--- config.mk ---
export PLATFORM = asap7
export DESIGN_NAME = pipe_ctrl
export DESIGN_NICKNAME = d
export VERILOG_FILES = /design/src/rtl/rv32_pkg.sv /design/src/rtl/pipe_ctrl_load_use_detect.sv /design/src/rtl/pipe_ctrl.sv
export SDC_FILE = /design/constraint.sdc
export NUM_CORES = 1
export LEC_CHECK = 0
export ABC_AREA = 1
export ABC_CLOCK_PERIOD_IN_PS = 435
export BUFFER_PORTS_ARGS = -buffer_cell BUFx2_ASAP7_75t_R
export CORE_MARGIN = 1
export CORE_UTILIZATION = 35
export CORNER = BC
export DETAILED_ROUTE_END_ITERATION = 8
export MAX_ROUTING_LAYER = M5
export PLACE_DENSITY = 0.55
export SYNTH_ARGS = -nofsm -noshare
export SYNTH_HDL_FRONTEND = slang
export SYNTH_SLANG_ARGS = --single-unit
--- constraint.sdc ---
# times in ps, capacitances in fF
create_clock -name clk -period 435 [get_ports clk]
set_clock_uncertainty 15 [all_clocks]
set_input_delay 43.5 -clock clk [delete_from_list [all_inputs] [get_ports clk]]
set_output_delay 43.5 -clock clk [all_outputs]
set_load 3 [all_outputs]
--- src/rtl/rv32_pkg.sv ---
// rtl/rv32_pkg.sv - shared rv32 pipeline types and constants
//
// Purpose : pipeline controller state encoding, register-address width and
//           the NOP instruction loaded by pipeline registers on a flush.
// Ports   : none (package).

package rv32_pkg;

   localparam int REG_ADDR_W = 5;

   // addi x0, x0, 0
   localparam logic [31:0] NOP_INSN = 32'h0000_0013;

   typedef enum logic [1:0] {
      BOOT     = 2'd0,
      RUN      = 2'd1,
      MEM_WAIT = 2'd2,
      TRAP     = 2'd3
   } pipe_state_t;

endpackage : rv32_pkg

--- src/rtl/pipe_ctrl_load_use_detect.sv ---
// rtl/pipe_ctrl_load_use_detect.sv - combinational load-use hazard compare
//
// Purpose : flags an ID instruction that reads the destination of a load
//           currently in EX.
// Ports   : id_rs1/id_rs2, id_uses_rs1/id_uses_rs2 - ID source operands
//           ex_rd, ex_mem_read                      - EX destination / is-load
//           hazard                                  - stall required

module load_use_detect
   import rv32_pkg::*;
(
   input  logic [REG_ADDR_W-1:0] id_rs1,
   input  logic [REG_ADDR_W-1:0] id_rs2,
   input  logic                  id_uses_rs1,
   input  logic                  id_uses_rs2,
   input  logic [REG_ADDR_W-1:0] ex_rd,
   input  logic                  ex_mem_read,
   output logic                  hazard
);

   logic rs1_hit;
   logic rs2_hit;

   assign rs1_hit = id_uses_rs1 && (id_rs1 == ex_rd);
   assign rs2_hit = id_uses_rs2 && (id_rs2 == ex_rd);

   // x0 is hardwired to zero, so a load targeting it never creates a dependency
   assign hazard = ex_mem_read && (ex_rd != '0) && (rs1_hit || rs2_hit);

endmodule : load_use_detect

--- src/rtl/pipe_ctrl.sv ---
// rtl/pipe_ctrl.sv - rv32 pipeline stall/flush sequencer
//
// Purpose : drives PC and pipeline-register enables plus bubble flushes from
//           boot hold, load-use hazards, EX redirects and the dmem handshake,
//           trapping when dmem fails to acknowledge in time.
// Ports   : clk, rst (async, active low)
//           id_*/ex_rd/ex_mem_read  - hazard inputs
//           ex_br_taken             - EX redirect
//           mem_req/dmem_ack        - data-memory handshake
//           pc_en .. mem_wb_en      - stage enables
//           if_id_flush/id_ex_flush - bubble inject
//           trap, state, stall_count - status / debug

module pipe_ctrl
   import rv32_pkg::*;
#(
   parameter int BOOT_CYCLES = 4,
   parameter int MEM_TIMEOUT = 16,
   parameter int CNT_W       = 5,
   parameter int PERF_W      = 16
) (
   input  logic                  clk,
   input  logic                  rst,
   input  logic [REG_ADDR_W-1:0] id_rs1,
   input  logic [REG_ADDR_W-1:0] id_rs2,
   input  logic                  id_uses_rs1,
   input  logic                  id_uses_rs2,
   input  logic [REG_ADDR_W-1:0] ex_rd,
   input  logic                  ex_mem_read,
   input  logic                  ex_br_taken,
   input  logic                  mem_req,
   input  logic                  dmem_ack,
   output logic                  pc_en,
   output logic                  if_id_en,
   output logic                  id_ex_en,
   output logic                  ex_mem_en,
   output logic                  mem_wb_en,
   output logic                  if_id_flush,
   output logic                  id_ex_flush,
   output logic                  trap,
   output logic [1:0]            state,
   output logic [PERF_W-1:0]     stall_count
);

   localparam logic [1:0] S_BOOT     = BOOT;
   localparam logic [1:0] S_RUN      = RUN;
   localparam logic [1:0] S_MEM_WAIT = MEM_WAIT;
   localparam logic [1:0] S_TRAP     = TRAP;

   localparam logic [CNT_W-1:0]  BOOT_LAST = CNT_W'(BOOT_CYCLES - 1);
   localparam logic [CNT_W-1:0]  TO_LAST   = CNT_W'(MEM_TIMEOUT - 1);
   localparam logic [PERF_W-1:0] PERF_MAX  = '1;

   logic [1:0]        state_q, state_d;
   logic [CNT_W-1:0]  cnt_q, cnt_d;
   logic              trap_q, trap_d;
   logic [PERF_W-1:0] stall_q;
   logic              hazard;
   logic              ack_eff;
   logic              run_adv;
   logic              stall_inc;

   load_use_detect u_load_use_detect (
      .id_rs1      (id_rs1),
      .id_rs2      (id_rs2),
      .id_uses_rs1 (id_uses_rs1),
      .id_uses_rs2 (id_uses_rs2),
      .ex_rd       (ex_rd),
      .ex_mem_read (ex_mem_read),
      .hazard      (hazard)
   );

   // A MEM instruction dropping its request without an ack is treated as
   // completed so the pipeline cannot wedge on an illegal handshake.
   assign ack_eff = dmem_ack || !mem_req;

   always_comb begin
      state_d     = state_q;
      cnt_d       = cnt_q;
      trap_d      = trap_q;
      run_adv     = 1'b0;
      pc_en       = 1'b0;
      if_id_en    = 1'b0;
      id_ex_en    = 1'b0;
      ex_mem_en   = 1'b0;
      mem_wb_en   = 1'b0;
      if_id_flush = 1'b0;
      id_ex_flush = 1'b0;

      case (state_q)
         S_BOOT: begin
            // PC held while the front stages fill with bubbles
            if_id_en    = 1'b1;
            id_ex_en    = 1'b1;
            if_id_flush = 1'b1;
            id_ex_flush = 1'b1;
            ex_mem_en   = 1'b1;
            mem_wb_en   = 1'b1;
            if (cnt_q == BOOT_LAST) begin
               state_d = S_RUN;
               cnt_d   = '0;
            end else begin
               cnt_d = cnt_q + 1'b1;
            end
         end
         S_RUN: begin
            if (mem_req && !dmem_ack) begin
               // first frozen cycle counts toward the timeout
               state_d = S_MEM_WAIT;
               cnt_d   = CNT_W'(1);
            end else begin
               run_adv = 1'b1;
            end
         end
         S_MEM_WAIT: begin
            if (ack_eff) begin
               run_adv = 1'b1;
               state_d = S_RUN;
               cnt_d   = '0;
            end else begin
               cnt_d = cnt_q + 1'b1;
               if (cnt_q == TO_LAST) begin
                  state_d = S_TRAP;
                  trap_d  = 1'b1;
               end
            end
         end
         default: begin
            trap_d = 1'b1;
         end
      endcase

      // Normal advance: redirect outranks load-use since ID is squashed anyway
      if (run_adv) begin
         pc_en     = 1'b1;
         if_id_en  = 1'b1;
         id_ex_en  = 1'b1;
         ex_mem_en = 1'b1;
         mem_wb_en = 1'b1;
         if (ex_br_taken) begin
            if_id_flush = 1'b1;
            id_ex_flush = 1'b1;
         end else if (hazard) begin
            pc_en       = 1'b0;
            if_id_en    = 1'b0;
            id_ex_flush = 1'b1;
         end
      end

      // Outputs are quiet for the whole time reset is held, not just after an edge
      if (!rst) begin
         pc_en       = 1'b0;
         if_id_en    = 1'b0;
         id_ex_en    = 1'b0;
         ex_mem_en   = 1'b0;
         mem_wb_en   = 1'b0;
         if_id_flush = 1'b0;
         id_ex_flush = 1'b0;
      end
   end

   assign stall_inc = ((state_q == S_RUN) || (state_q == S_MEM_WAIT)) && !pc_en;

   always_ff @(posedge clk or negedge rst) begin
      if (!rst) begin
         state_q <= S_BOOT;
         cnt_q   <= '0;
         trap_q  <= 1'b0;
         stall_q <= '0;
      end else begin
         state_q <= state_d;
         cnt_q   <= cnt_d;
         trap_q  <= trap_d;
         if (stall_inc && (stall_q != PERF_MAX)) begin
            stall_q <= stall_q + 1'b1;
         end
      end
   end

   assign trap        = trap_q;
   assign state       = state_q;
   assign stall_count = stall_q;

endmodule : pipe_ctrl

==> Word level (Yosys, flattened, before mapping) <==
Cells that the tools add are included.
{ "totals": {"output_inout_bits": 26, "n_memories": 0, "word_cells": 70, "regBits": 24, "ramBits": 0, "latch_bits": 0, "mem_bits_ro": 0} }
{ "op_classes": {"add_sub_neg": 2, "mul": 0, "reduce_logical": 20, "n_div": 0, "eq_ne": 12, "bitwise_logic": 1, "n_shift": 0, "magnitude_cmp": 0, "n_mux": 31} }
{ "ops": {"columns": ["cell", "n"], "rows": [
  ["1-bit 2-to-1 mux", 20],
  ["16-bit by 1-bit adder with 16-bit output (second input constant)", 1],
  ["16-bit inequality test (second input constant)", 1],
  ["5-bit 2-to-1 mux", 3],
  ["5-bit one-hot mux with 3 select lines", 1],
  ["5-bit equality test", 2],
  ["2-bit 2-to-1 mux", 4],
  ["2-bit inequality test (second input constant)", 4],
  ["1-bit logical AND", 7],
  ["2-bit one-hot mux with 3 select lines", 1],
  ["5-bit by 1-bit adder with 5-bit output (second input constant)", 1],
  ["5-bit by 2-bit equality test with 1-bit output (second input constant)", 1],
  ["5-bit by 4-bit equality test with 1-bit output (second input constant)", 1],
  ["5-bit nonzero test", 1],
  ["1-bit one-hot mux with 2 select lines", 2],
  ["4-bit AND reduction", 1],
  ["1-bit logical NOT", 3],
  ["1-bit logical OR", 3],
  ["3-bit inequality test (second input constant)", 1],
  ["3-bit AND reduction", 1],
  ["3-bit nonzero test", 1],
  ["2-bit by 1-bit equality test with 1-bit output (second input constant)", 1],
  ["2-bit equality test (second input constant)", 1],
  ["2-bit logical NOT", 1],
  ["other kinds (3)", 3]
]} }

==> Logic depth before layout (Yosys ltp) <==
Gate-level depths: netlist (run 1).
{ "depth": {"depth_word": 11, "depth_mapped": 10, "ltp_nobuf": 9} }

==> Modules after synthesis <==
A second synthesis (run 1) with hierarchy kept.
{ "hier_totals": {"hier_cells": 206, "area_unflattened_um2": 26.886} }
{ "modules_own_cells": {"columns": ["module", "instances", "cells_per_inst", "area_each_um2"], "rows": [
  ["pipe_ctrl", 1, 183, 23.897],
  ["load_use_detect", 1, 23, 2.989]
]} }

==> Least setup slack after synthesis (run 1) <==
Ideal clock, no wire load.
{ "synth_path": {"path_type": "reg-to-reg", "startpoint": "reg stall_q[0] (netlist: stall_count[0])", "endpoint": "reg stall_q[9] (netlist: stall_count[9])", "stages_incl_launch_ff": 10, "arrival_ps": 211.2, "n_path_buf": 1, "required_time_ps": 405.0, "synth_period_minus_slack_ps": 241.2, "slack_ps": 193.8, "path_cell_list": "DFFASRHQNx1 -> NOR2x2 -> NAND2x2 -> NOR2x2 -> NAND3x2 -> NOR3x1 -> AOI21x1 -> BUFx3 -> NAND3x1 -> NAND2x2"} }
{ "synth_via": {"elab_chain_cells": 2, "elab_cells_between_ends": 3, "cone_classes": "1 x add/sub; 1 x eq/ne; 1 x reduce/logical"} }
{ "synth_rtl": {"columns": ["item", "line_no", "text"], "rows": [
  ["start: declaration", "pipe_ctrl.sv:57", "logic [PERF_W-1:0] stall_q;"],
  ["start signal: assignment", "pipe_ctrl.sv:175", "stall_q <= stall_q + 1'b1;"],
  ["parallel branches: the longest is 2 deep, another holds 16-bit by 1-bit adder with 16-bit output", null, null]
]} }
Several ways; the timed one is not identified.
A chain may end at the register's enable or synchronous reset.

==> Worst setup path in the final report (run 1) <==
{ "layout_path": {"startpoint": "reg state_q[1] (netlist: state[1])", "endpoint": "reg stall_q[0] (netlist: stall_count[0])"} }
{ "layout_via": {"elab_chain_cells": 7, "elab_cells_between_ends": 9, "cone_classes": "2 x eq/ne; 3 x mux; 4 x reduce/logical"} }
{ "layout_rtl": {"columns": ["item", "line_no", "text"], "rows": [
  ["start: declaration", "pipe_ctrl.sv:54", "logic [1:0] state_q, state_d;"],
  ["start signal: assignment", "pipe_ctrl.sv:171", "state_q <= state_d;"],
  ["2-bit equality test or 2-bit by 1-bit equality test with 1-bit output (tied branches)", "pipe_ctrl.sv:90, pipe_ctrl.sv:162", null],
  ["1-bit one-hot mux with 2 select lines", "pipe_ctrl.sv:90", "case (state_q)"],
  ["1-bit 2-to-1 mux", "pipe_ctrl.sv:134", "if (run_adv) begin"],
  ["1-bit 2-to-1 mux", "pipe_ctrl.sv:151", "if (!rst) begin"],
  ["1-bit logical NOT", "pipe_ctrl.sv:162", "assign stall_inc = ((state_q == S_RUN) || (state_q == S_MEM_WAIT)) && !pc_en;"],
  ["1-bit logical AND (*)", "pipe_ctrl.sv:162", null],
  ["1-bit logical AND (*)", "pipe_ctrl.sv:174", "if (stall_inc && (stall_q != PERF_MAX)) begin"]
]} }
Mark *: on every way between the ends. The rest lies on a longest branch, timed or not.

==> results.cfg, run 1 <==
[critical_path]
worstPathRequired_ps = 444
startpoint_type = register
timing.rr.start = state[1]
r2r_slack_ps = 100
slowest_delay_ps = 73
r2r_end = stall_count[0]
criticalPathCategory = register to register
crit_fanout = 15
worstPathArrival_ps = 345
end_kind = register
cp_slowest_cell = NAND2x2
crit_chain = XNOR2x1, INVx2, AND3x2, OAI21x1, NAND2x2, XOR2x2
reg2reg_depth = 6

[clock_network]
postCtsResizedCells = 0
ctsRootBufferMaster = BUFx2
path_clk_slew_ps = 30
numClockSinks = 24
numCtsBuffers = 3
cts_max_path_buffers = 2
cts.htree.levels = 1
clk_latency_ps = 36
cts_tree = done

[floorplanning]
ios = 49
initial_core_util_pct = 35.6
rows = 34
core_um2 = 85.3
fp.dieArea_um2 = 128
die_y_um = 11.3
die_w_um = 11.3

[sta]
min_period_over_period_pct = 77.0
hold_ws_ps = 10.4
period_minus_slack_ps = 335
fin_ws_ps = 99.9
tightest_slew_ps = 131
hold_viol_final = 0
slew_violations = 0
setup-violations-final = 0
tns_ps = 0
fmax_mhz = 2980
slew_headroom_pct = 59.0
rsz0062_at_grt = false

[outcome]
outcome = complete, no violations

[detailed_routing]
firstDrtPassIters = 2
drt-vias-per-instance = 5.45
wl_per_cell_um = 1.43
drt_iter0_markers = 35
final_antenna_net_count = 0
drt-total-wl_um = 522
dr_total_vias = 1985
drc = 0

[layout]
register_area_um2 = 9.10
syn2layout_area_growth_pct = 20.4
layout_common_cells = BUFx2 (52), INVx1 (38), NAND2x1 (28)
antenna_cells = 0
final_common_cell = BUFx2
layout.nets = 321
multiInputGateArea_um2 = 18.8
final_core_util_pct = 42.9
fillers = 479
final_cell_area_um2 = 36.6
drive_above_1_share_pct = 36.8
final_cells = 364

[synthesis]
syn_area_um2 = 30.4
yosys-top-cells-area = DFFASRHQNx1 (30%), XOR2x2 (10%), NAND2x1 (8.1%)
synth_top_area_cell = DFFASRHQNx1
ys_types = 29
synth.avg_cell_area_um2 = 0.134
ys_seq_elements = 24
synthDominantCellAreaShare_pct = 29.9
synthArstFlopShare_pct = 100
synthCells = 226
seq_area_frac_synth_pct = 29.9
ys.flop_type = DFFASRHQNx1
synth-warning-count = 1

[global_route]
overflow = 0
grt_pass1_vias = 2059
grt_pass1_wl_um = 880
grt_max_degree = 27
track_usage_pct = 6.92

[run]
maxCapViolCount = 0

[placed_design]
dpl.hpwl_um = 429
post-place-ws_ps = 105
dp.cells = 360
placed_area_um2 = 36.3
place_congestion = 0.554
numPortBuffers = 48

[power_and_ir_drop]
ir_drop_mv = 1.86
p_leak_nw = 20.9
p_total_mw = 0.275
p_per_area_nw_per_um2 = 7520

[worst_hold_path]
hp-class = primary input to async pin
## metal layers
layer / up-vias / GRT usage, % / wire, um
M2: 1075 / 11.4 / 206
M6: 0 / - / 0
M3: 71 / 10.9 / 251
M5: 0 / 1.37 / 26
M1: 812 / - / -
M7: - / - / 0
M4: 27 / 2.18 / 37
## final cells by class
type | instances | area share, %
tie cells | 24 | 2.87
repair buffers | 50 | 10.0
well taps | 68 | 5.42
flip-flops and latches | 24 | 24.9
inverters | 40 | 4.86
clock buffers | 3 | 0.598
multi-input cells | 155 | 51.4
## worst max-delay path, delay by kind of cell, from the launching register on
family          cells  cell delay, ps
buf+inv             1              14
simple gates        2             103
xor+xnor            2              67
flops               1              65
compound gates      1              48
## power by group
group,internal [mW],switching (mW),total (mW)
logic,0.0661,0.0730,0.139
registers,0.0813,0.0202,0.102
clock network,0.00950,0.0249,0.0344
## Yosys cell counts, drive strengths merged (4+ instances only)
cell type   n
NAND3      14
AND3        4
AO21       11
NOR2       19
XNOR2      11
XOR2       19
NAND2      39
AOI21       5
OAI21      12
NOR3        6
BUF         6
DFFASRHQN  24
AND2        5
INV        40
## state kept, by name, indices dropped and copies added (netlist names)
signal	count
state	2
stall_count	16
cnt_q	5
trap	1
## worst max-delay path by stage
stage / startpoint / to / slack [ps] / depth (start not counted)
final: state[1] / stall_count[0] / 100 / 6
after detailed placement: rst / stall_count[0] / 105 / 5
after global routing: state[1] / stall_count[0] / 89 / 6
after CTS: state[1] / stall_count[0] / 101 / 6
after global placement: rst / stall_count[0] / 107 / 5
after floorplan: stall_count[0] / stall_count[9] / 194 / 9
## repair_timing
| item | 4_1_cts | 5_1_grt |
|---|---|---|
| hold buffers | 0 | 1 |
| hold endpoints to repair | 0 | 2 |
| setup buffers | 0 | 0 |
## logic make-up after synthesis
kind of cell	synth area share, %
AO/OA/AOI/OAI	11.1
buffers and inverters	8.06
other	0.144
XOR/XNOR	15.9
flip-flops	29.9
adder cells (fa/ha/maj)	0.432
AND/OR/NAND/NOR	34.4
Note: power is estimated with default switching activity, not from simulation.
==> run 2, diff against run 1 <==
--- a/config.mk
+++ b/config.mk
@@ -5,15 +5,15 @@
 export SDC_FILE = /design/constraint.sdc
 export NUM_CORES = 1
 export LEC_CHECK = 0
-export ABC_AREA = 1
-export ABC_CLOCK_PERIOD_IN_PS = 435
+export ABC_AREA = 0
+export ABC_CLOCK_PERIOD_IN_PS = 349
 export BUFFER_PORTS_ARGS = -buffer_cell BUFx2_ASAP7_75t_R
 export CORE_MARGIN = 1
 export CORE_UTILIZATION = 35
 export CORNER = BC
 export DETAILED_ROUTE_END_ITERATION = 8
 export MAX_ROUTING_LAYER = M5
-export PLACE_DENSITY = 0.55
+export PLACE_DENSITY = 0.56
 export SYNTH_ARGS = -nofsm -noshare
 export SYNTH_HDL_FRONTEND = slang
 export SYNTH_SLANG_ARGS = --single-unit
==> constraint.sdc (replaced) <==
# times in ps, capacitances in fF
create_clock -name clk -period 349 [get_ports clk]
set_clock_uncertainty 15 [all_clocks]
set_input_delay 34.9 -clock clk [delete_from_list [all_inputs] [get_ports clk]]
set_output_delay 34.9 -clock clk [all_outputs]
set_load 3 [all_outputs]
==> results.cfg, run 2 <==
[floorplanning]
initial_core_util_pct = 36.6
core_um2 = 63.0
die_w_um = 10.1
die_y_um = 10.1
rows = 29
fp.dieArea_um2 = 102
ios = 49

[synthesis]
synth.most_common_cell = INVx1
synthDominantCellAreaShare_pct = 39.5
ys_types = 35
ys_seq_elements = 24
syn_area_um2 = 23.0
synth_top_area_cell = DFFASRHQNx1
synthArstFlopShare_pct = 100
synthCells = 164
synth-warning-count = 1
ys.flop_type = DFFASRHQNx1
seq_area_frac_synth_pct = 39.5
yosys-top-cells-area = DFFASRHQNx1 (39%), XNOR2x2 (10%), INVx1 (4.9%)
ys_top_cells_by_count = INVx1 (26), DFFASRHQNx1 (24), XNOR2x2 (15)
synth.avg_cell_area_um2 = 0.140

[detailed_routing]
drc = 0
wl_m3_um = 194
drt-total-wl_um = 435
wl_m2_um = 185
drt-vias-per-instance = 5.73
drt_iter0_markers = 40
dr_total_vias = 1684
m4_length_um = 41
wl_per_cell_um = 1.48
firstDrtPassIters = 2
final_antenna_net_count = 0

[placed_design]
place_congestion = 0.555
post-place-ws_ps = 89.5
numPortBuffers = 48
dpl.hpwl_um = 345
dp.cells = 290

[sta]
tns_ps = 0
period_minus_slack_ps = 266
tightest_slew_ps = 64.9
slew_violations = 0
setup-violations-final = 0
fmax_mhz = 3760
hold_viol_final = 0
slew_headroom_pct = 79.7
rsz0062_at_grt = false
fin_ws_ps = 83.2
min_period_over_period_pct = 76.2

[critical_path]
reg2reg_depth = 6
r2r_slack_ps = 83
r2r_end = stall_count[12]
worstPathRequired_ps = 358
timing.rr.start = stall_count[3]
worstPathArrival_ps = 275
end_kind = register
startpoint_type = register
criticalPathCategory = register to register
crit_fanout = 14

[global_route]
grt_pass1_wl_um = 698
grt_max_degree = 29
track_usage_pct = 6.91
overflow = 0
grt_pass1_vias = 1561

[layout]
syn2layout_area_growth_pct = 26.6
multiInputGateArea_um2 = 12.2
final_cells = 294
register_area_um2 = 9.10
antenna_cells = 0
fillers = 360
drive_above_1_share_pct = 41.9
layout.nets = 261
final_common_cell = BUFx2
largest_register_ffs = 16
layout_common_cells = BUFx2 (52), INVx1 (26), DFFASRHQNx1 (24), TIEHIx1 (24), XNOR2x2 (15)

[clock_network]
ctsRootBufferMaster = BUFx2
postCtsHoldBufs = 1
cts.htree.levels = 1
numCtsBuffers = 3
clk_latency_ps = 35
path_clk_slew_ps = 28
postCtsResizedCells = 0
numClockSinks = 24
cts_max_path_buffers = 2
cts_setup_buffers = 0
cts_tree = done

[power_and_ir_drop]
ir_drop_mv = 1.44
p_total_mw = 0.144
p_leak_nw = 17.6
p_per_area_nw_per_um2 = 4930

[worst_hold_path]
hp-class = primary input to async pin

[outcome]
outcome = complete, no violations

[run]
maxCapViolCount = 0
[run 2: changes by cell type in the layout (fill, tap and decap cells not counted), moves of 5 or more]
cell / delta
OAI21x1: -8
NAND3x1: -12
NAND2x2: -11
NAND2x1: -22
AND3x1: +5
INVx1: -12
XOR2x2: -18
NOR3x1: -6
NOR2x1: -8
XNOR2x2: +5
[run 2: worst max-delay path, stage by stage, from the launching register on]
cell and delay (ps):
DFFASRHQNx1 55, OR5x1 38, OR5x1 39, OA211x2 25, AO21x2 33, AND3x1 24
XNOR2x2 22
[run 2: logic make-up (layout without fill, tap and decap cells)]
family | after synthesis | in the layout | share of synthesized area [%]
and+or+nand+nor | 51 | 51 | 21.3
adders and majority gates | 1 | 1 | 0.570
xor gates and xnor gates | 21 | 21 | 14.9
DFF | 24 | 24 | 39.5
other | 1 | 24 | 0.190
buffers and inverters | 32 | 81 | 7.53
AOI/OAI and AO/OA | 34 | 34 | 15.9
[run 2: stage by stage]
stage	instance area, um2	utilization [%]	hold WS, ps
after global routing	29.2	46.3	9.92
after floorplan	24.0	-	3.00
after detailed placement	28.9	45.8	24.7
after CTS	29.2	46.3	10.4
final	29.2	46.3	9.19
after global placement	28.9	45.8	24.5
[run 2: worst max path at each step]
stage	from	end	slack [ps]	cells after the start
final	stall_count[3]	stall_count[12]	83	6
after detailed placement	stall_count[8]	stall_count[12]	90	6
after global routing	stall_count[3]	stall_count[12]	79	6
after floorplan	stall_count[8]	stall_count[8]	108	7
after CTS	stall_count[3]	stall_count[12]	86	6
after global placement	stall_count[8]	stall_count[12]	92	6
[run 2: routing by layer]
| metal | GRT usage, % | part of all wire [%] | vias up |
|---|---|---|---|
| M2 | 12.7 | 43 | 923 |
| M7 | - | 0 | - |
| M1 | - | - | 662 |
| M4 | 1.58 | 9.4 | 23 |
| M5 | 1.69 | 3.2 | 0 |
| M3 | 9.96 | 45 | 76 |
| M6 | - | 0 | 0 |
[run 2: power breakdown]
part | internal (mW) | leakage (nW) | switching, mW
clock network | 0.0118 | 0.130 | 0.0302
registers | 0.0756 | 2.85 | 0
logic | 0.0139 | 14.6 | 0.0122
[run 2: area by class of cell]
type                            count  share of cell area, %
Tie cell                           24                   3.60
Inverter                           27                   4.10
Multi-Input combinational cell    107                   41.7
Sequential cell                    24                   31.2
Timing Repair Buffer               51                   12.9
Clock buffer                        3                  0.750
Tap cell                           58                   5.80
==> run 3, diff against run 2 <==
--- a/config.mk
+++ b/config.mk
@@ -6,7 +6,7 @@
 export NUM_CORES = 1
 export LEC_CHECK = 0
 export ABC_AREA = 0
-export ABC_CLOCK_PERIOD_IN_PS = 349
+export ABC_CLOCK_PERIOD_IN_PS = 260
 export BUFFER_PORTS_ARGS = -buffer_cell BUFx2_ASAP7_75t_R
 export CORE_MARGIN = 1
 export CORE_UTILIZATION = 35
==> constraint.sdc (replaced) <==
# times in ps, capacitances in fF
create_clock -name clk -period 260 [get_ports clk]
set_clock_uncertainty 15 [all_clocks]
set_input_delay 26 -clock clk [delete_from_list [all_inputs] [get_ports clk]]
set_output_delay 26 -clock clk [all_outputs]
set_load 3 [all_outputs]
==> results.cfg, run 3 (same netlist as run 2, synthesis figures left out) <==
[outcome]
outcome = complete, no violations

[detailed_routing]
firstDrtPassIters = 3
wl_m3_um = 204
wl_per_cell_um = 1.47
drc = 0
wl_m2_um = 178
m4_length_um = 48
drt_iter0_markers = 24
drt-vias-per-instance = 5.54
dr_total_vias = 1696
drt-total-wl_um = 449
final_antenna_net_count = 0

[floorplanning]
ios = 49
die_y_um = 10.1
initial_core_util_pct = 36.6
die_w_um = 10.1
fp.dieArea_um2 = 102
core_um2 = 63.0
rows = 29

[critical_path]
crit_top_cell = OR5x1
cp_slowest_cell = DFFASRHQNx1
slowest_delay_ps = 47
startpoint_type = register
criticalPathCategory = register to register
crit_fanout = 14
crit_chain = OR5x1, OR5x1, OA211x2, AO21x2, AND3x1, XNOR2x2
worstPathArrival_ps = 264
worstPathRequired_ps = 270
end_kind = register

[placed_design]
placed_area_um2 = 29.7
place_congestion = 0.557
dpl.hpwl_um = 358
numPortBuffers = 48

[run]
maxCapViolCount = 0

[layout]
layout_common_cells = BUFx2 (53), INVx1 (26), DFFASRHQNx1 (24), TIEHIx1 (24), XNOR2x2 (15)
final_cell_area_um2 = 30.2
antenna_cells = 0
drive_above_1_share_pct = 44.8
layout.nets = 272
syn2layout_area_growth_pct = 31.0
final_common_cell = BUFx2
fillers = 359
largest_register_ffs = 16

[global_route]
grt_max_degree = 29
grt_pass1_vias = 1664
track_usage_pct = 7.24
grt_pass1_wl_um = 726
overflow = 0

[power_and_ir_drop]
clkPwrFrac_pct = 31.7
p_per_area_nw_per_um2 = 6640
p_seq_share_pct = 50.7
p_leak_nw = 18.9
power.switching_mw = 0.0618
power_frac_comb_pct = 17.6
ir_drop_mv = 1.82
switching_share_pct = 30.8
p_int_mw = 0.139

[clock_network]
cts_setup_buffers = 0
cts.htree.levels = 1
numCtsBuffers = 3
ctsRootBufferMaster = BUFx2
clk_latency_ps = 38
cts_tree = done
numClockSinks = 24
cts_max_path_buffers = 2
path_clk_slew_ps = 31

[sta]
fmax_mhz = 3950
min_period_over_period_pct = 97.5
slew_violations = 0
tightest_slew_ps = 62.6
slew_headroom_pct = 80.4
period_minus_slack_ps = 253
tns_ps = 0
rsz0062_at_grt = false
hold_viol_final = 0
setup-violations-final = 0

[worst_hold_path]
hp-class = primary input to register
-- run 3: cell types whose count changed in the layout (fill, tap and decap cells not counted), sizes merged --
cell,before,now
INV,27,28
BUF,54,65
-- run 3: path summary, 6_finish.rpt --
kind | from | to | slack (ps) | depth (start not counted)
max in group asynchronous | rst | stall_count[6] | 200 | 4
worst max register to register | stall_count[3] | stall_count[12] | 7 | 6
min in group asynchronous | rst | cnt_q[4] | 10 | 4
worst max-delay path | stall_count[3] | stall_count[12] | 7 | 6
worst min-delay path | mem_req | cnt_q[0] | 8 | 3
worst min register to register | stall_count[15] | stall_count[15] | 25 | 1
-- run 3: per-stage QoR --
step                total power, mW  std cells  hold slack [ps]  utilization [%]  setup WS [ps]
CTS                           0.203        306             6.22             47.9           6.75
global route                  0.207        306             6.64             47.9           2.31
floorplan                     0.125        187            -5.90                -           18.8
detailed placement            0.140        300             25.0             47.2           11.4
finish                        0.200        306             7.82             47.9           6.61
global placement              0.140        300             25.4             47.2           12.7
-- run 3: area by class of cell --
class | instances | area, um2 | share of cell area (%)
Inverter | 27 | 1.20 | 3.96
Sequential cell | 24 | 9.10 | 30.1
Clock inverter | 1 | 0.0729 | 0.242
Tap cell | 58 | 1.69 | 5.60
Timing Repair Buffer | 62 | 4.69 | 15.6
Multi-Input combinational cell | 107 | 12.2 | 40.3
Tie cell | 24 | 1.05 | 3.48
Clock buffer | 3 | 0.219 | 0.725
-- run 3: power groups by stage --
| stage | registers, mW | logic [mW] | clock network (mW) |
|---|---|---|---|
| floorplan | 0.105 | 0.0204 | 0 |
| global placement | 0.105 | 0.0347 | 0 |
| detailed placement | 0.105 | 0.0347 | 0 |
| CTS | 0.102 | 0.0354 | 0.0658 |
| global route | 0.102 | 0.0370 | 0.0686 |
| finish | 0.102 | 0.0353 | 0.0635 |
-- run 3: critical path, delay by kind of cell, from the launching register on --
kind | cells | cell delay [ps]
compound gates | 2 | 58
xor+xnor | 1 | 22
flops | 1 | 47
simple gates | 3 | 99
-- run 3: timing repair --
item / CTS / global route
hold buffers: 2 / 0
gates resized for setup: 0 / 0
hold endpoints to repair: 24 / 0
-- run 3: routing by layer --
metal | vias to the layer above | track usage [%] | share of wire (%)
M3 | 85 | 10.9 | 45
M7 | - | - | 0
M2 | 900 | 12.0 | 40
M6 | 0 | - | 0
M4 | 24 | 2.11 | 11
M5 | 0 | 2.11 | 3.8
M1 | 687 | - | -
